<file path="src/rtl/i2c_cmd_seq.sv">
// i2c_cmd_seq: FIFO-queued command sequencer driving a downstream I2C master, one command in flight.
// Optional NACK relaunch is enabled by defining I2C_SEQ_RETRY_EN.
module i2c_cmd_seq #(
    parameter int unsigned FIFO_DEPTH = 4,
    parameter int unsigned TIMEOUT    = 200000,
    parameter int unsigned MAX_RETRY  = 2
) (
    input  logic                          clk,
    input  logic                          rst,
    input  logic                          cmd_valid,
    output logic                          cmd_ready,
    input  logic [6:0]                    cmd_addr,
    input  logic                          cmd_rw,
    input  logic [7:0]                    cmd_data,
    output logic                          rsp_valid,
    input  logic                          rsp_ready,
    output logic [7:0]                    rsp_data,
    output logic [1:0]                    rsp_err,
    output logic [$clog2(FIFO_DEPTH):0]   fifo_level,
    output logic                          m_start,
    output logic [6:0]                    m_addr,
    output logic [7:0]                    m_data_in,
    output logic                          m_rw,
    input  logic                          m_busy,
    input  logic                          m_ack_error,
    input  logic [7:0]                    m_data_out
);

    localparam int unsigned AW = $clog2(FIFO_DEPTH);
    localparam int unsigned LW = AW + 1;
    localparam int unsigned TW = $clog2(TIMEOUT + 1);

    localparam logic [1:0] S_IDLE      = 2'd0;
    localparam logic [1:0] S_LAUNCH    = 2'd1;
    localparam logic [1:0] S_WAIT_DONE = 2'd2;
    localparam logic [1:0] S_RESP      = 2'd3;

    if (FIFO_DEPTH < 2 || (FIFO_DEPTH & (FIFO_DEPTH - 1)) != 0 || MAX_RETRY > 255) begin : g_param_check
        $error("i2c_cmd_seq: FIFO_DEPTH must be a power of 2 >= 2 and MAX_RETRY <= 255");
    end

    logic [15:0]   fifo_mem [FIFO_DEPTH];
    logic [LW-1:0] wr_ptr_q, wr_ptr_d, rd_ptr_q, rd_ptr_d;
    logic          cmd_ready_q, cmd_ready_d;
    logic          busy_m_q, busy_s_q;
    logic [1:0]    state_q, state_d;
    logic          m_start_q, m_start_d;
    logic [6:0]    m_addr_q, m_addr_d;
    logic          m_rw_q, m_rw_d;
    logic [7:0]    m_data_q, m_data_d;
    logic [TW-1:0] tmo_q, tmo_d;
    logic          rsp_valid_q, rsp_valid_d;
    logic [7:0]    rsp_data_q, rsp_data_d;
    logic [1:0]    rsp_err_q, rsp_err_d;
    logic          push, pop, tmo_hit;
`ifdef I2C_SEQ_RETRY_EN
    localparam int unsigned RW = (MAX_RETRY > 0) ? $clog2(MAX_RETRY + 1) : 1;
    logic [RW-1:0] retry_q, retry_d;
`endif

    // Pointer difference (with wrap bit) is the occupancy, so level tracks push/pop exactly.
    assign fifo_level = wr_ptr_q - rd_ptr_q;
    assign push       = cmd_valid && cmd_ready_q;
    assign tmo_hit    = (tmo_q == TW'(TIMEOUT - 1));

    always_comb begin
        pop         = 1'b0;
        state_d     = state_q;
        m_start_d   = m_start_q;
        m_addr_d    = m_addr_q;
        m_rw_d      = m_rw_q;
        m_data_d    = m_data_q;
        tmo_d       = tmo_q;
        rsp_valid_d = rsp_valid_q;
        rsp_data_d  = rsp_data_q;
        rsp_err_d   = rsp_err_q;
`ifdef I2C_SEQ_RETRY_EN
        retry_d     = retry_q;
`endif
        case (state_q)
            S_IDLE: begin
                if (fifo_level != '0) begin
                    pop                          = 1'b1;
                    {m_addr_d, m_rw_d, m_data_d} = fifo_mem[rd_ptr_q[AW-1:0]];
                    tmo_d                        = '0;
                    m_start_d                    = 1'b1;
                    state_d                      = S_LAUNCH;
`ifdef I2C_SEQ_RETRY_EN
                    retry_d                      = '0;
`endif
                end
            end
            S_LAUNCH, S_WAIT_DONE: begin
                tmo_d = tmo_q + TW'(1);
                if (tmo_hit) begin
                    m_start_d   = 1'b0;
                    rsp_valid_d = 1'b1;
                    rsp_data_d  = '0;
                    rsp_err_d   = 2'b10;
                    state_d     = S_RESP;
                end else if (state_q == S_LAUNCH) begin
                    if (busy_s_q) begin
                        m_start_d = 1'b0;
                        state_d   = S_WAIT_DONE;
                    end
                end else if (!busy_s_q) begin
                    rsp_valid_d = 1'b1;
                    rsp_data_d  = (m_rw_q && !m_ack_error) ? m_data_out : '0;
                    rsp_err_d   = m_ack_error ? 2'b01 : 2'b00;
                    state_d     = S_RESP;
`ifdef I2C_SEQ_RETRY_EN
                    if (m_ack_error && (retry_q < RW'(MAX_RETRY))) begin
                        rsp_valid_d = 1'b0;
                        rsp_data_d  = rsp_data_q;
                        rsp_err_d   = rsp_err_q;
                        retry_d     = retry_q + RW'(1);
                        tmo_d       = '0;
                        m_start_d   = 1'b1;
                        state_d     = S_LAUNCH;
                    end
`endif
                end
            end
            default: begin
                if (rsp_ready) begin
                    rsp_valid_d = 1'b0;
                    state_d     = S_IDLE;
                end
            end
        endcase
        wr_ptr_d    = wr_ptr_q + LW'(push);
        rd_ptr_d    = rd_ptr_q + LW'(pop);
        cmd_ready_d = (wr_ptr_d - rd_ptr_d) != LW'(FIFO_DEPTH);
    end

    always_ff @(posedge clk) begin
        if (push) fifo_mem[wr_ptr_q[AW-1:0]] <= {cmd_addr, cmd_rw, cmd_data};
    end

    always_ff @(posedge clk or posedge rst) begin
        if (rst) begin
            wr_ptr_q    <= '0;
            rd_ptr_q    <= '0;
            cmd_ready_q <= 1'b0;
            busy_m_q    <= 1'b0;
            busy_s_q    <= 1'b0;
            state_q     <= S_IDLE;
            m_start_q   <= 1'b0;
            m_addr_q    <= '0;
            m_rw_q      <= 1'b0;
            m_data_q    <= '0;
            tmo_q       <= '0;
            rsp_valid_q <= 1'b0;
            rsp_data_q  <= '0;
            rsp_err_q   <= '0;
`ifdef I2C_SEQ_RETRY_EN
            retry_q     <= '0;
`endif
        end else begin
            wr_ptr_q    <= wr_ptr_d;
            rd_ptr_q    <= rd_ptr_d;
            cmd_ready_q <= cmd_ready_d;
            busy_m_q    <= m_busy;
            busy_s_q    <= busy_m_q;
            state_q     <= state_d;
            m_start_q   <= m_start_d;
            m_addr_q    <= m_addr_d;
            m_rw_q      <= m_rw_d;
            m_data_q    <= m_data_d;
            tmo_q       <= tmo_d;
            rsp_valid_q <= rsp_valid_d;
            rsp_data_q  <= rsp_data_d;
            rsp_err_q   <= rsp_err_d;
`ifdef I2C_SEQ_RETRY_EN
            retry_q     <= retry_d;
`endif
        end
    end

    assign cmd_ready = cmd_ready_q;
    assign rsp_valid = rsp_valid_q;
    assign rsp_data  = rsp_data_q;
    assign rsp_err   = rsp_err_q;
    assign m_start   = m_start_q;
    assign m_addr    = m_addr_q;
    assign m_rw      = m_rw_q;
    assign m_data_in = m_data_q;

endmodule

</file>
<file path="config.mk">
export PLATFORM = ihp-sg13g2
export DESIGN_NAME = i2c_cmd_seq
export DESIGN_NICKNAME = d
export VERILOG_FILES = /design/src/rtl/i2c_cmd_seq.sv
export SDC_FILE = /design/constraint.sdc
export NUM_CORES = 1
export LEC_CHECK = 0
export ABC_AREA = 1
export BUFFER_PORTS_ARGS = -buffer_cell sg13g2_buf_2
export CAP_MARGIN = 15
export CORE_MARGIN = 20
export CORE_UTILIZATION = 45
export CTS_CLUSTER_SIZE = 6
export DETAILED_ROUTE_END_ITERATION = 8
export PLACE_DENSITY_LB_ADDON = 0.3
export SETUP_SLACK_MARGIN = 0.3
export SYNTH_ARGS = -nofsm -noshare
export SYNTH_HDL_FRONTEND = slang
export SYNTH_SLANG_ARGS = --single-unit
</file>
<file path="constraint.sdc">
create_clock -name clk -period 1.9 [get_ports clk]
set_clock_uncertainty 0.1 [all_clocks]
set_input_delay 0.38 -clock clk [delete_from_list [all_inputs] [get_ports clk]]
set_output_delay 0.38 -clock clk [all_outputs]
set_load 0.01 [all_outputs]
</file>
; Word level (Yosys, flattened, before mapping)
; Memories as Yosys holds them, arrays and structs flattened. A register that Yosys moved wholly into a read port is not among the register bits.
; Cells that the tools add are included.
[totals]
mem_bits_ro = 0
elab_cells = 77
mem_bits_rw = 64
reg_bits = 41
memories = 1
latchBits = 0
[classes]
eq_ne = 13
div = 0
mul = 0
n_reduce_logical = 15
bitwise = 1
shift = 0
n_lt_le_gt_ge = 0
add_sub_neg = 5
n_mux = 31
[memory_table]
columns = memory, words, width, read_ports, rd_clocked_by_memory_dff, wr, line
row1 = fifo_mem, 4, 16, 1, 1, 1, 42  ; logic [15:0] fifo_mem [FIFO_DEPTH];
[op_table]
columns = op, n
row1 = $pmux 18 s2, 1
row2 = $mux 8, 4
row3 = $add 18x1->18 const B, 1
row4 = $eq 18x18->1 const B, 1
row5 = $mux 18, 1
row6 = $mux 2, 9
row7 = $ne 3x3->1 const B, 5
row8 = $mux 1, 13
row9 = $reduce_and 4->1, 3
row10 = $ne 4x4->1 const B, 2
row11 = $add 3x1->3, 2
row12 = $reduce_bool 3->1, 2
row13 = $sub 3x3->3, 2
row14 = $ne 2x2->1 const B, 2
row15 = $pmux 1 s2, 2
row16 = $pmux 2 s2, 1
row17 = $reduce_and 2->1, 2
row18 = $reduce_bool 2->1, 2
row19 = $reduce_and 3->1, 1
row20 = $eq 2x1->1 const B, 1
row21 = $eq 2x2->1 const B, 1
row22 = $logic_and 1x1->1, 2
row23 = $logic_not 2->1, 1
row24 = $ne 2x1->1 const B, 1
row25 = other kinds (3), 3

; Longest topological paths before layout
; Gate-level depths: netlist of the first run.
[logic_depth]
word_depth = 7
depth_mapped = 15
depth_no_buf = 13

; Worst setup path before layout of the first run
; Ideal clock, no wire load.
[synth_timing]
path_type = register to register
start = register rd_ptr_q[1]
end = register tmo_q[13]
arrival_ps = 1217
setup_time_ps = 119
path_slack_ps = 464
stages_incl_launch_ff = 15
t_required_ps = 1681
path_buffers = 3
cell_sequence = dfrbpq_1 > buf_4 > xor2_1 > nor2_1 > a21oi_1 > xnor2_1 > nand2_1 > nand2_1 > buf_8 > inv_2 > nor2_1 > inv_2 > buf_4 > a21oi_1 > nor2_1
[synth_via]
elab_chain_len = 4
[synth_rtl]
columns = item, line
row1 = start: declaration, 43  ; logic [LW-1:0] wr_ptr_q, wr_ptr_d, rd_ptr_q, rd_ptr_d;
row2 = start signal: assignment, 161  ; rd_ptr_q <= rd_ptr_d;
row3 = $sub 3x3->3, 62  ; assign fifo_level = wr_ptr_q - rd_ptr_q;
row4 = $reduce_bool 3->1, 82  ; if (fifo_level != '0) begin
row5 = $ne 2x2->1 (no line), --
row6 = $reduce_and 2->1 (no line), --
row7 = end signal: assignment, 170  ; tmo_q <= tmo_d;
row8 = end: declaration, 51  ; logic [TW-1:0] tmo_q, tmo_d;
; Every way passes these cells.
; A chain may end at the register's enable or synchronous reset.

; Worst setup path in the final report of the first run
[layout_timing]
start = register wr_ptr_q[1]
end = output port fifo_level[2]
[layout_via]
elab_chain_len = 1
[layout_rtl]
columns = item, line
row1 = start: declaration, 43
row2 = start signal: assignment, 160  ; wr_ptr_q <= wr_ptr_d;
row3 = $sub 3x3->3, 62
row4 = end: declaration, 19  ; output logic [$clog2(FIFO_DEPTH):0] fifo_level,
; Every way passes these cells.

==> impl_metrics.ini, run 1 <==
[hold_path]
min_to = rsp_data[4]
hold_path_class = in -> reg
min_path_cells = 3
hp-start = m_data_out[4]

[synthesis]
synth_cells = 610
synth.yosys.seq_area_share_pct = 58.3
synthXorXnorAreaFrac_pct = 1.57
synthFlopType = dfrbpq_1
ys_types = 29
yosysWarnings = 1
syn_area_um2 = 10200
yosys_register_bits = 121
syn-mean-instance-area_um2 = 16.7
synth-simple-area-share_pct = 15.0
synth_compound_area_share_pct = 15.1
synth_mux_area_share_pct = 2.85
synth_comb_area_leader = compound AO/OA/AOI/OAI gates

[sta]
finalSetupViolations = 0
slew_headroom_pct = 88.9
fin_ws_ns = 0.311
worst_pin_slew_ns = 0.278
clock.fmax_ghz = 0.629
drv_fanout = 1
period_needed_ns = 1.59
slew_violations = 0
hold_viol = 0
min_period_over_period_pct = 83.6
rsz0062_at_grt = yes
setup_tns_ns = 0

[detailed_routing]
drtPass1Iterations = 4
routed_wl_um = 18500
first_iter_violations = 213
wl_per_cell_um = 22.5
drc = 0
routed_via_density = 5.65
via_count = 4654
ant_nets = 0

[setup_path]
start_kind = register
critical_path.top_delay_family = XOR/XNOR gates
end_kind = output pin
cp_slowest_cell = dfrbpq_2
setup.worst_path.class = reg -> out
crit_required_ns = 1.42
crit_path_max_incr_delay_ns = 0.22
path_buf_inv = 2
reg2reg_to = tmo_q[17]
worstPathCellList = xor2_1, nor2_1, a21oi_2, xnor2_1, inv_1, buf_2
reg2reg_depth = 10
critPathLaunch = wr_ptr_q[1]
path_max_fanout = 6
rrSetupSlack_ns = 0.34
r2r-start = tmo_q[2]
crit_cells = 6
arrival_ns = 1.11

[power]
leakage_nw = 661
peakVddDrop_uv = 13200
power_mw = 11.7
power_density_nw_per_um2 = 907

[floorplan]
start_util_pct = 46.1
rows = 39
die_h_um = 190
taps = 0
fp.dieW_um = 190
dieArea_um2 = 36200
io_pins = 62
core_um2 = 22100

[clock_network]
clk_latency_ns = 0.37
cts.clk_slew.worst_paths_ns = 0.02
htree_levels = 5
clock-sinks = 121
clockBufferDepth = 3
cts_tree = built
cts_inserted_buffers = 49
clockRootBuffer = buf_8

[place]
gp_congestion = 0.530
io_buffer_count = 61
pre_cts_slack_ns = 0.172
dpl.hpwl_um = 13400
dpl_cell_area_um2 = 11200

[grt]
grt_pass1_vias = 4793
grt_start_max_net_pins = 17
grtUsageTotal_pct = 6.94
grt_pass1_wl_um = 29400
antenna_found_initial = 0
grt-ovfl-total = 0

[run_status]
violations = fanout limit
status = finished with violations

[layout]
multiInputGateArea_um2 = 3540
nNetsFinal = 849
filler_cell_count = 1150
final_cell_area_um2 = 12900
seqCellArea_um2 = 5930
antenna_cells = 0
drive_above_1_share_pct = 17.2
syn_to_final_growth_pct = 27.2

[job]
maxCapViolCount = 0
==> layer usage <==
layer	track usage (%)	wire length (um)
Metal2	17.1	9760
Metal3	11.2	8270
Metal4	0.0495	507
Metal5	0	0
==> synth_stat cells (5+ instances only) <==
cell type | count | share of area (%)
nand2b_1 | 9 | 0.80
mux2_1 | 16 | 2.9
dfrbpq_1 | 121 | 58
nand3_1 | 16 | 1.4
xor2_1 | 6 | 0.86
buf_1 | 23 | 1.6
a21oi_1 | 31 | 2.8
xnor2_1 | 5 | 0.71
o21ai_1 | 135 | 12
nor2_1 | 39 | 2.8
nand2_1 | 109 | 7.8
inv_1 | 63 | 3.4
buf_4 | 5 | 0.71
==> kinds of logic after synthesis <==
group | after synthesis
flip-flops | 121
AO/OA/AOI/OAI | 169
buffers and inverters | 101
other | 1
AND/OR/NAND/NOR | 191
XOR/XNOR | 11
multiplexers | 16
==> cell usage in the layout (no fill, tap or decap), types with 9 or more instances in the layout <==
| cell | count |
|---|---|
| buf_1 | 56 |
| nand2b_1 | 9 |
| nor2_1 | 35 |
| o21ai_1 | 135 |
| nand2_1 | 108 |
| tiehi | 64 |
| inv_1 | 68 |
| mux2_1 | 16 |
| buf_8 | 33 |
| a21oi_1 | 30 |
| buf_2 | 71 |
| nand3_1 | 16 |
| buf_16 | 16 |
| dfrbpq_1 | 118 |
==> power by group <==
| group | switching, mW | internal (mW) |
|---|---|---|
| clock network | 0.979 | 2.50 |
| logic | 1.71 | 1.24 |
| registers | 0.374 | 4.92 |
| total | 3.07 | 8.66 |
==> worst register-to-register path: cells and delay by family (launching register included) <==
| kind | cells | stage delay (ns) |
|---|---|---|
| simple gates | 8 | 0.99 |
| buf+inv | 2 | 0.19 |
| flops | 1 | 0.17 |
==> timing repair <==
action | 4_1_cts | 5_1_grt
resized for setup | 6 | 12
endpoints found under the setup margin | 36 | 45
hold buffers | 1 | 0
pin swaps | 5 | 6
setup buffers | 8 | 5
endpoints found under the hold margin | 1 | 0
==> cell type report <==
class / instances / share of cell area, %
flip-flops and latches: 121 / 45.8
multi-input cells: 387 / 27.3
clock buffers: 49 / 11.6
repair buffers: 130 / 8.47
tie cells: 64 / 3.59
inverters: 66 / 2.85
clock inverters: 7 / 0.294
==> state kept, by name, indices dropped and copies added, names as in the netlist, 2 cells and up <==
signal / cells
tmo_q: 18
m_data_in: 8
fifo_mem: 64
m_addr: 7
rd_ptr_q: 3
rsp_err: 2
rsp_data: 8
state_q: 2
wr_ptr_q: 3
==> metrics by stage <==
stage | util [%] | hold slack, ns | instances
floorplan | - | 0.0836 | 673
global placement | 50.9 | 0.0914 | 754
detailed placement | 50.9 | 0.0903 | 754
CTS | 58.3 | 0.0681 | 819
global route | 58.6 | 0.0659 | 824
finish | 58.6 | 0.0914 | 824
==> how the worst max path moves through the flow <==
stage / end
after floorplan: tmo_q[13]
after global placement: tmo_q[14]
after detailed placement: rsp_data[5]
after CTS: fifo_level[2]
after global routing: fifo_level[2]
final: fifo_level[2]
(Power assumes the default switching activity.)
==> run 2: changes to the inputs <==
==> constraint.sdc (replaced) <==
create_clock -name clk -period 1.42 [get_ports clk]
set_clock_uncertainty 0.1 [all_clocks]
set_input_delay 0.284 -clock clk [delete_from_list [all_inputs] [get_ports clk]]
set_output_delay 0.284 -clock clk [all_outputs]
set_load 0.01 [all_outputs]
==> run 2 against run 1 <==
Compared with the run above: the flow finishes with violations (fanout limit, setup timing); non-clock buffer count is 65 higher; cell area is 14% higher; die area stayed put.
==> impl_metrics.ini, run 2 (synthesis gave the netlist of run 1 again) <==
[grt]
grt_pass1_wl_um = 31900
grt_pass1_vias = 4964
antenna_found_initial = 0
grt-ovfl-total = 0
grt_start_max_net_pins = 17
grtUsageTotal_pct = 7.61

[sta]
period_needed_ns = 1.60
fin_ws_ns = -0.181
worst_pin_slew_ns = 0.267
hold_viol = 0
clock.fmax_ghz = 0.625
finalSetupViolations = 48
rsz0062_at_grt = yes
slew_headroom_pct = 89.4
slew_violations = 0
drv_fanout = 1
min_period_over_period_pct = 113

[setup_path]
worstPathCellList = xor2_1, nor2_2, a21oi_2, xnor2_1, buf_1, nand2_2, nand2_2, buf_8, nor2_2, nand2_1, nand2_1, nand2_1, a21oi_1, nand2_1
crit_path_max_incr_delay_ns = 0.19
path_max_fanout = 8
end_kind = register
setup.worst_path.class = reg -> reg
crit_required_ns = 1.56
cp_slowest_cell = dfrbpq_1
start_kind = register
critical_path.top_delay_family = simple AND/OR/NAND/NOR gates
arrival_ns = 1.74
path_buf_inv = 2
crit_top_cell = nand2_1

[floorplan]
dieArea_um2 = 36200
taps = 0
io_pins = 62
fp.dieW_um = 190
die_h_um = 190
rows = 39
core_um2 = 22100
start_util_pct = 46.1

[detailed_routing]
first_iter_violations = 346
ant_nets = 0
drtPass1Iterations = 4
routed_via_density = 5.85
routed_wl_um = 22400
via_count = 5205
drc = 0
wl_per_cell_um = 25.2

[clock_network]
htree_levels = 5
cts.clk_slew.worst_paths_ns = 0.03
clockBufferDepth = 3
cts_tree = built
clock-sinks = 121
clk_latency_ns = 0.37
cts_inserted_buffers = 49
clockRootBuffer = buf_8

[run_status]
violations = fanout limit, setup timing
status = finished with violations

[layout]
drive_above_1_share_pct = 28.7
final_util_pct = 67.1
syn_to_final_growth_pct = 45.5
final_common_cell = o21ai_1
filler_cell_count = 962
antenna_cells = 0
largest_reg_flops = 64
seqCellArea_um2 = 5940
nNetsFinal = 914
mostFrequentLayoutCells = o21ai_1, dfrbpq_1, buf_2, nand2_1, inv_1
multiInputGateArea_um2 = 3750

[power]
peakVddDrop_uv = 16500
power_mw = 18.0
leakage_nw = 601
power_density_nw_per_um2 = 1220

[place]
gp_congestion = 0.529
dpl.hpwl_um = 14500
io_buffer_count = 61

[hold_path]
hold_path_class = in -> reg

[job]
maxCapViolCount = 0
[run 2: changes by cell type in the layout (fill, tap and decap cells not counted), moves of 9 or more]
cell and change:
buf_2 +9, buf_16 +14, buf_8 +34, nand2_1 -38
nand2_2 +38
[run 2: area by class of cell]
| class | count | share of cell area [%] |
|---|---|---|
| clock buffers | 49 | 10.2 |
| multi-input cells | 387 | 25.4 |
| repair buffers | 195 | 18.4 |
| clock inverters | 7 | 0.257 |
| flip-flops and latches | 121 | 40.1 |
| tie cells | 64 | 3.14 |
| inverters | 66 | 2.54 |
[run 2: what timing repair did]
action | CTS | global route
gates resized for setup | 67 | 117
endpoints found under the hold margin | 7 | 1
endpoints found under the setup margin | 101 | 106
pin swaps | 18 | 27
setup buffers | 19 | 21
hold buffers | 7 | 1
[run 2: worst min-delay path, delay by kind of cell]
kind | cells | cell delay (ns)
AO/OA/AOI/OAI | 1 | 0.07
AND/OR/NAND/NOR | 1 | 0.04
buffers and inverters | 1 | 0.06
[run 2: through the flow]
step / worst slack, ns / std cells / hold WS (ns) / TNS, ns / area, um2
after floorplan: 0.0317 / 673 / 0.0836 / 0 / 10800
after global placement: -0.0299 / 785 / 0.0855 / -0.0299 / 11600
after detailed placement: -0.0716 / 785 / 0.0878 / -0.526 / 11600
after CTS: -0.111 / 867 / 0.00174 / -0.330 / 13700
after global routing: -0.288 / 889 / 0.000104 / -7.45 / 14800
final: -0.181 / 889 / 0.0191 / -3.38 / 14800
[run 2: metal layers]
layer | up-vias | GRT usage (%) | wire, um
Metal2 | 2403 | 20.2 | 12700
Metal3 | 208 | 11.2 | 8720
Metal4 | 2 | 0.0371 | 940
Metal5 | - | 0 | 1
Metal1 | 2592 | - | -
[run 2: report_power, final]
| group | internal (mW) | total (mW) | switching [mW] |
|---|---|---|---|
| Sequential | 6.60 | 7.15 | 0.555 |
| Combinational | 3.20 | 6.14 | 2.93 |
| Clock | 3.35 | 4.71 | 1.37 |
[run 2: final timing paths]
kind | start | to | slack (ns) | cells after the start
worst max-delay path | rd_ptr_q[1] | cmd_ready | -0.18 | 14
max in group asynchronous | rst | tmo_q[2] | 0.71 | 4
min in group asynchronous | rst | busy_m_q | 0.09 | 2
worst max register to register | rd_ptr_q[1] | cmd_ready | -0.18 | 14
worst min register to register | busy_m_q | busy_s_q | 0.09 | 0
worst min-delay path | m_data_out[2] | rsp_data[2] | 0.02 | 3
==> run 3: changes to the inputs <==
--- a/config.mk
+++ b/config.mk
@@ -6,12 +6,12 @@
 export NUM_CORES = 1
 export LEC_CHECK = 0
 export ABC_AREA = 1
-export BUFFER_PORTS_ARGS = -buffer_cell sg13g2_buf_2
 export CAP_MARGIN = 15
 export CORE_MARGIN = 20
 export CORE_UTILIZATION = 45
 export CTS_CLUSTER_SIZE = 6
 export DETAILED_ROUTE_END_ITERATION = 8
+export DONT_BUFFER_PORTS = 1
 export PLACE_DENSITY_LB_ADDON = 0.3
 export SETUP_SLACK_MARGIN = 0.3
 export SYNTH_ARGS = -nofsm -noshare
==> run 3 against run 2 <==
Compared with the run above: the flow still finishes with violations (fanout limit, setup timing); combinational power fell by 25%; power fell by 8.7%; sequential share of layout area rose by 3.8 points; wire length fell by 14%.
==> impl_metrics.ini, run 3 (synthesis gave the netlist of run 1 again) <==
[layout]
drive_above_1_share_pct = 19.9
largest_reg_flops = 64
syn_to_final_growth_pct = 33.0
antenna_cells = 0
seqCellArea_um2 = 5940
filler_cell_count = 1086
final_cell_count_no_fill = 825
mostFrequentLayoutCells = o21ai_1, dfrbpq_1, nand2_1, inv_1, tiehi
final_cell_area_um2 = 13500
multiInputGateArea_um2 = 3680
nNetsFinal = 850
final_common_cell = o21ai_1
final_util_pct = 61.3

[place]
dpl_cell_area_um2 = 11000
io_buffer_count = 0
dpl.hpwl_um = 13800
place_inst = 721
gp_congestion = 0.523

[floorplan]
start_util_pct = 46.1
taps = 0
core_um2 = 22100
rows = 39
io_pins = 62
dieArea_um2 = 36200
die_h_um = 190
fp.dieW_um = 190

[setup_path]
setup.worst_path.class = reg -> reg
cp_slowest_cell = dfrbpq_2
crit_top_cell = nor3_2
critical_path.top_delay_family = simple AND/OR/NAND/NOR gates
start_kind = register
rrSetupSlack_ns = -0.07
r2r-start = tmo_q[0]
end_kind = register
reg2reg_depth = 11
arrival_ns = 1.63
path_buf_inv = 2
crit_required_ns = 1.56
worstPathCellList = nand2_2, nor3_2, buf_1, nand4_1, nor3_2, nand3_1, buf_4, nor3_2, nand4_1, nand3_1, nand2_1
reg2reg_to = tmo_q[17]
path_max_fanout = 4
crit_path_max_incr_delay_ns = 0.18

[detailed_routing]
via_count = 4700
drc = 0
wl_per_cell_um = 23.2
first_iter_violations = 165
ant_nets = 0
routed_via_density = 5.70
drtPass1Iterations = 4
routed_wl_um = 19100

[sta]
worst_pin_slew_ns = 0.284
slew_violations = 0
rsz0062_at_grt = yes
period_needed_ns = 1.49
min_period_over_period_pct = 105
setup_tns_ns = -0.304
clock.fmax_ghz = 0.673
drv_fanout = 1
holdWs_ns = 0.00840
fin_ws_ns = -0.0669
finalSetupViolations = 16
hold_viol = 0
slew_headroom_pct = 88.7

[clock_network]
clock-sinks = 121
clk_latency_ns = 0.36
clockRootBuffer = buf_8
htree_levels = 5
cts_tree = built
cts_inserted_buffers = 49
clockBufferDepth = 3
cts.clk_slew.worst_paths_ns = 0.02

[power]
peakVddDrop_uv = 40900
power_density_nw_per_um2 = 1220
leakage_nw = 646

[grt]
grtUsagemetal3_pct = 10.7
grt_pass1_wl_um = 30900
antenna_found_initial = 0
use_metal4_pct = 0.0371
grtUsageTotal_pct = 7.18
grt-busiest-layer = Metal2
grt_pass1_vias = 4851
grt-ovfl-total = 0
grt_start_max_net_pins = 17
grt.metal2_usage_pct = 19.0

[hold_path]
hp-start = cmd_data[0]
hold_path_class = in -> reg
min_path_cells = 2
min_to = fifo_mem[2][0]

[job]
maxCapViolCount = 0

[run_status]
status = finished with violations
violations = fanout limit, setup timing
run 3: cell count changes in the layout (fill, tap and decap cells not counted), sizes merged:
cell / before / now
buf: 236 / 162
dlygate4sd3: 8 / 18
run 3: layout make-up:
type                            instances  share of cell area [%]
Clock buffer                           49                    11.1
Timing Repair Buffer                  131                    11.3
Sequential cell                       121                    43.9
Multi-Input combinational cell        387                    27.2
Clock inverter                          7                   0.282
Inverter                               66                    2.82
Tie cell                               64                    3.43
run 3: per-stage QoR:
step	total power, mW	worst slack, ns
2_1_floorplan	10.0	0.0317
3_3_place_gp	10.7	-0.0500
3_5_place_dp	10.8	-0.0699
4_1_cts	16.3	-0.0231
5_1_grt	17.3	-0.110
6_report	16.4	-0.0669
run 3: worst register-to-register path, stage delays in order, from the launching register on:
cell and delay (ns):
dfrbpq_2 0.18, nand2_2 0.06, nor3_2 0.10, buf_1 0.10, nand4_1 0.13, nor3_2 0.11, nand3_1 0.09, buf_4 0.11
nor3_2 0.08, nand4_1 0.17, nand3_1 0.08, nand2_1 0.06
run 3: worst max path at each step:
stage                      startpoint             to  cells past startpoint
after floorplan              tmo_q[0]      tmo_q[17]                     10
after global placement    rd_ptr_q[0]   m_data_in[6]                      9
after detailed placement  rd_ptr_q[0]   m_data_in[6]                      8
after CTS                 rd_ptr_q[1]  fifo_level[2]                      6
after global routing        tmo_q[13]     state_q[0]                      9
final                        tmo_q[0]      tmo_q[17]                     11
run 3: power by group:
group / switching, mW / internal [mW]
Sequential: 0.608 / 6.60
Combinational: 2.40 / 2.22
Clock: 1.28 / 3.34
run 3: repair_timing:
action | 4_1_cts | 5_1_grt
setup endpoints to repair | 102 | 83
hold buffers | 18 | 0
pin swaps | 11 | 10
endpoints found under the hold margin | 26 | 0
resized for setup | 81 | 26
setup buffers | 21 | 9
run 3: routing by layer:
layer	wire length [um]	part of all wire, %
Metal2	10900	57
Metal3	7880	41
Metal4	362	1.9
Metal5	0	0
